File: src/rtl/riscv_ctrl_fsm.sv
// Multicycle IF/ID/EX/MEM/WB control sequencer for an RV32I subset datapath.
// Decode is captured at ID->EX; strobes come from registered state and decode only.
module riscv_ctrl_fsm #(
  parameter logic [6:0] SW        = 7'b0100011,
  parameter logic [6:0] LW        = 7'b0000011,
  parameter logic [6:0] IMMEDIATE = 7'b0010011,
  parameter logic [6:0] BEQ       = 7'b1100011,
  parameter logic [6:0] RR        = 7'b0110011
) (
  input  logic        clk,
  input  logic        rst,
  input  logic [31:0] instr,
  input  logic        Zero,
  input  logic        mem_ready,
  output logic        ALUSrc,
  output logic [3:0]  ALUCtrl,
  output logic        RegWrite,
  output logic        MemToReg,
  output logic        MemRead,
  output logic        MemWrite,
  output logic        loadPC,
  output logic        PCSrc,
  output logic        illegal,
  output logic [2:0]  state
);

  typedef enum logic [2:0] {
    S_IF  = 3'd0,
    S_ID  = 3'd1,
    S_EX  = 3'd2,
    S_MEM = 3'd3,
    S_WB  = 3'd4
  } state_t;

  typedef enum logic [2:0] {
    C_NOP = 3'd0,
    C_LW  = 3'd1,
    C_SW  = 3'd2,
    C_BR  = 3'd3,
    C_RR  = 3'd4,
    C_IMM = 3'd5
  } cls_t;

  localparam logic [3:0] A_AND = 4'b0000;
  localparam logic [3:0] A_OR  = 4'b0001;
  localparam logic [3:0] A_ADD = 4'b0010;
  localparam logic [3:0] A_XOR = 4'b0101;
  localparam logic [3:0] A_SUB = 4'b0110;
  localparam logic [3:0] A_SLT = 4'b0111;
  localparam logic [3:0] A_SRL = 4'b1000;
  localparam logic [3:0] A_SLL = 4'b1001;
  localparam logic [3:0] A_SRA = 4'b1010;

  state_t     st, nxt;
  cls_t       cls_q, d_cls;
  logic [3:0] alu_q, d_alu, f3_alu;
  logic       src_q, d_src, d_ill;
  logic       f3_ok, br_q;

  logic [6:0] op;
  logic [2:0] f3;
  logic       alt;

  assign op  = instr[6:0];
  assign f3  = instr[14:12];
  assign alt = instr[30];

  logic unused_bits;
  assign unused_bits = ^{instr[31], instr[29:15], instr[11:7]};

  always_comb begin
    f3_ok  = 1'b1;
    f3_alu = A_ADD;
    case (f3)
      3'b000:  f3_alu = alt ? A_SUB : A_ADD;
      3'b111:  f3_alu = A_AND;
      3'b110:  f3_alu = A_OR;
      3'b100:  f3_alu = A_XOR;
      3'b010:  f3_alu = A_SLT;
      3'b001:  f3_alu = A_SLL;
      3'b101:  f3_alu = alt ? A_SRA : A_SRL;
      default: f3_ok  = 1'b0;
    endcase
  end

  // Unsupported encodings fall through as a NOP that still retires.
  always_comb begin
    d_cls = C_NOP;
    d_alu = A_ADD;
    d_src = 1'b0;
    d_ill = 1'b0;
    unique case (1'b1)
      (op == LW): begin
        d_cls = C_LW;
        d_src = 1'b1;
      end
      (op == SW): begin
        d_cls = C_SW;
        d_src = 1'b1;
      end
      (op == BEQ): begin
        d_cls = C_BR;
        d_alu = A_SUB;
      end
      (op == RR): begin
        if (f3_ok) begin
          d_cls = C_RR;
          d_alu = f3_alu;
        end else begin
          d_ill = 1'b1;
        end
      end
      (op == IMMEDIATE): begin
        if (f3_ok) begin
          d_cls = C_IMM;
          d_src = 1'b1;
          d_alu = (f3 == 3'b000) ? A_ADD : f3_alu;
        end else begin
          d_ill = 1'b1;
        end
      end
      default: d_ill = 1'b1;
    endcase
  end

  always_comb begin
    nxt = st;
    case (st)
      S_IF:  nxt = S_ID;
      S_ID:  nxt = S_EX;
      S_EX:  nxt = S_MEM;
      S_MEM: begin
        if ((cls_q == C_LW || cls_q == C_SW) && !mem_ready)
          nxt = S_MEM;
        else
          nxt = S_WB;
      end
      S_WB:  nxt = S_IF;
      default: nxt = S_IF;
    endcase
  end

  always_ff @(posedge clk or posedge rst) begin
    if (rst) begin
      st    <= S_IF;
      cls_q <= C_NOP;
      alu_q <= 4'b0000;
      src_q <= 1'b0;
      br_q  <= 1'b0;
    end else begin
      st <= nxt;
      if (st == S_ID) begin
        cls_q <= d_cls;
        alu_q <= d_alu;
        src_q <= d_src;
      end
      if (st == S_EX)
        br_q <= (cls_q == C_BR) & Zero;
    end
  end

  assign state    = st;
  assign ALUCtrl  = alu_q;
  assign ALUSrc   = src_q;
  assign illegal  = (st == S_ID) & d_ill;
  assign MemRead  = (st == S_MEM) & (cls_q == C_LW);
  assign MemWrite = (st == S_MEM) & (cls_q == C_SW);
  assign RegWrite = (st == S_WB) &
                    (cls_q == C_LW || cls_q == C_RR ||
                     cls_q == C_IMM);
  assign MemToReg = (st == S_WB) & (cls_q == C_LW);
  assign loadPC   = (st == S_WB);
  assign PCSrc    = (st == S_WB) & br_q;

endmodule

File: config.mk
export PLATFORM = asap7
export DESIGN_NAME = riscv_ctrl_fsm
export DESIGN_NICKNAME = d
export VERILOG_FILES = /design/src/rtl/riscv_ctrl_fsm.sv
export SDC_FILE = /design/constraint.sdc
export NUM_CORES = 1
export LEC_CHECK = 0
export ABC_AREA = 1
export BUFFER_PORTS_ARGS = -buffer_cell BUFx2_ASAP7_75t_R
export CAP_MARGIN = 20
export CELL_PAD_IN_SITES_DETAIL_PLACEMENT = 1
export CELL_PAD_IN_SITES_GLOBAL_PLACEMENT = 1
export CORE_UTILIZATION = 37
export CORNER = BC
export CTS_CLUSTER_SIZE = 30
export DETAILED_ROUTE_END_ITERATION = 8
export PLACE_DENSITY_LB_ADDON = 0.1
export SLEW_MARGIN = 5
export SYNTH_ARGS = -nofsm -noshare
export SYNTH_HDL_FRONTEND = slang
export SYNTH_SLANG_ARGS = --single-unit
File: constraint.sdc
# times in ps, capacitances in fF
create_clock -name clk -period 310 [get_ports clk]
set_input_delay 15.5 -clock clk [delete_from_list [all_inputs] [get_ports clk]]
set_output_delay 15.5 -clock clk [all_outputs]
set_load 2 [all_outputs]
==> flow_metrics.tcl <==
set metrics [dict create \
    syn_avg_cell_area_sq_um 0.123 \
    synth.most_common_cell "INVx1" \
    clock-sinks 12 \
    status "finished, final reports clean" \
    overflow 0 \
    period_share_pct 74.6 \
    drt-wirelength-per-cell_um 1.26 \
    vdd_drop_max_mv 6.93 \
    dp_hpwl_um 211 \
    rsz0062_at_grt "false" \
    dieArea_sq_um 62.4 \
    yosysUniqueCellTypes 26 \
    grt_usage_pct 5.27 \
    cp.arrival_ps 216 \
    drt.antenna.violating_nets 0 \
    post-route-util_pct 50.2 \
    nets 183 \
    ios 51 \
    yosys.area.top_type "DFFASRHQNx1" \
    timing.hold.ws_ps 0.507 \
    drc_errors 0 \
    wl_um 236 \
    syn_inst 105 \
    vias_per_cell 4.99 \
    cts_tree "done" \
    h-tree-depth 1 \
    ctsRootBufferMaster "BUFx2" \
    synth_seq_cells 12 \
    skew_ps 2.10 \
    cts_resized 0 \
    synth_async_sr_flop_share_pct 100 \
    start_kind "flip-flop" \
    syn_area_sq_um 12.9 \
    grt_max_degree 13 \
    fill_cells 267 \
    synth_seq_area_share_pct 35.3 \
    drt_iter0_drc 12 \
    num_antenna_cells 0 \
    fmax_ghz 4.32 \
    design_area_sq_um 16.6 \
    initial_core_util_pct 38.9 \
    tightest_slew_ps 85.7 \
    path_clk_slew_ps 16 \
    final-hold-violation-count 0 \
    post-synth-top-area-fraction_pct 35.3 \
    dp_cells 184 \
    yosys_warnings 1 \
    slew_viol_final 0 \
    cts_setup_buffers 0 \
    drv_cap 0 \
    drtPass1Iterations 2 \
    path_class "flip-flop to output pin" \
    fp-row-count 21 \
    total_power_mw 0.280 \
    synthTopCellsByCount "20 x INVx1, 15 x NOR2x1, 12 x DFFASRHQNx1, 10 x NAND2x1, 9 x OAI21x1" \
    setup_viol 0 \
    clock_path_buffers 2 \
    endpoint_kind "output pin" \
    period_needed_ps 231 \
    die-width_um 7.90 \
    port_buffers 29 \
    core_area_sq_um 33.1 \
    grt_pass1_wl_um 411 \
    cp.required_ps 295 \
    cts_buffers 3 \
    insertion_delay_ps 30 \
    p_per_area_nw_per_um2 16900 \
    drive_gt1_share_pct 33.8 \
    yosys_most_used_dff "DFFASRHQNx1" \
    final_cells 187 \
    synth.area.top_cells "DFFASRHQNx1 35%, NOR2x1 10%, OAI21x1 8.2%, INVx1 6.8%, NAND2x1 6.8%" \
    routed-via-count 934 \
    die_y_um 7.90 \
    setup_ws_ps 78.8 \
    syn_to_final_growth_pct 28.9 \
    power_leakage_nw 8.19 \
    hold_path.class "input pin to asynchronous set/reset pin" \
    cts.hold.buffers_added 0 \
    pre_cts_slack_ps 114 \
    grt_pass1_vias 997 \
    setup_tns_ps 0 \
    max_slew_margin_pct 73.2 \
    critPathMaxFanout 8 \
    placed_cell_area_sq_um 16.4 \
    gp_congestion 0.461 \
]
==> cell families (layout without fill, tap and decap cells) <==
logic type             count (synthesis)  after routing  synth area share, %
buffers and inverters                 26             55                 11.6
AO/OA/AOI/OAI                         21             21                 19.1
flip-flops                            12             12                 35.3
other                                  1             12                0.340
AND/OR/NAND/NOR                       45             45                 33.6
==> critical path, cell delays in order, from the launching register on <==
cell and delay [ps]:
DFFASRHQNx1 58, INVx4 10, AND3x1 51, INVx8 14
NOR2x2 15, NAND2x1 10, OAI21x1 6, BUFx2 17
==> layout by cell type, fill, tap and decap left out <==
cell type,synthesis,layout
BUFx2,0,32
INVx1,20,20
NOR2x1,15,15
DFFASRHQNx1,12,12
TIEHIx1,1,12
NAND2x1,10,10
OAI21x1,9,9
AND2x2,7,7
AND3x1,4,4
AOI21x1,3,3
AO21x1,3,3
AO22x2,3,3
NAND3x1,2,2
NOR3x1,2,2
INVx4,1,1
INVx2,1,1
INVx8,1,1
NOR2x2,1,1
OR3x2,1,1
AND4x1,1,1
OA21x2,1,1
AOI22x1,1,1
OR4x1,1,1
OR3x1,1,1
OA211x2,1,1
==> sequential cells by signal, indices dropped and copies added (netlist names) <==
name and count:
state 3, ALUSrc 1, br_q 1, cls_q 3, ALUCtrl 4
==> report_power, final <==
| part | internal (mW) | total [mW] | switching (mW) |
|---|---|---|---|
| Sequential | 0.0729 | 0.0883 | 0.0154 |
| Combinational | 0.0650 | 0.160 | 0.0954 |
| Clock | 0.0131 | 0.0308 | 0.0177 |
==> metal layers <==
metal / vias up / part of all wire [%] / track usage [%] / wire (um)
M3: 35 / 45 / 10.2 / 107
M4: 11 / 11 / 2.62 / 27
M6: 0 / 0 / 0 / 0
M2: 492 / 38 / 10.5 / 90
M5: 0 / 4.7 / 2.86 / 11
M7: - / 0 / 0 / 0
M1: 396 / - / - / -
==> final timing paths <==
kind,start,end,slack (ps),cells past startpoint
max in group asynchronous,rst,cls_q[1]$_DFFE_PP0P_,296,2
worst max-delay path,state[0]$_DFF_PP0_,illegal,79,7
min in group clk,instr[13],ALUCtrl[1]$_DFFE_PP0P_,9,3
worst min-delay path,rst,br_q$_DFFE_PP0P_,0.5,2
worst min register to register,ALUSrc$_DFFE_PP0P_,ALUSrc$_DFFE_PP0P_,38,1
worst max register to register,state[0]$_DFF_PP0_,ALUCtrl[0]$_DFFE_PP0P_,126,5
==> cell type report <==
class / instances / area (sq um) / share of cell area, %
Multi-Input combinational cell: 66 / 6.79 / 40.9
Sequential cell: 12 / 4.55 / 27.4
Timing Repair Buffer: 29 / 2.11 / 12.7
Tap cell: 42 / 1.22 / 7.38
Inverter: 23 / 1.17 / 7.03
Tie cell: 12 / 0.525 / 3.16
Clock buffer: 3 / 0.219 / 1.32
Power figures use the tool's default switching activity.
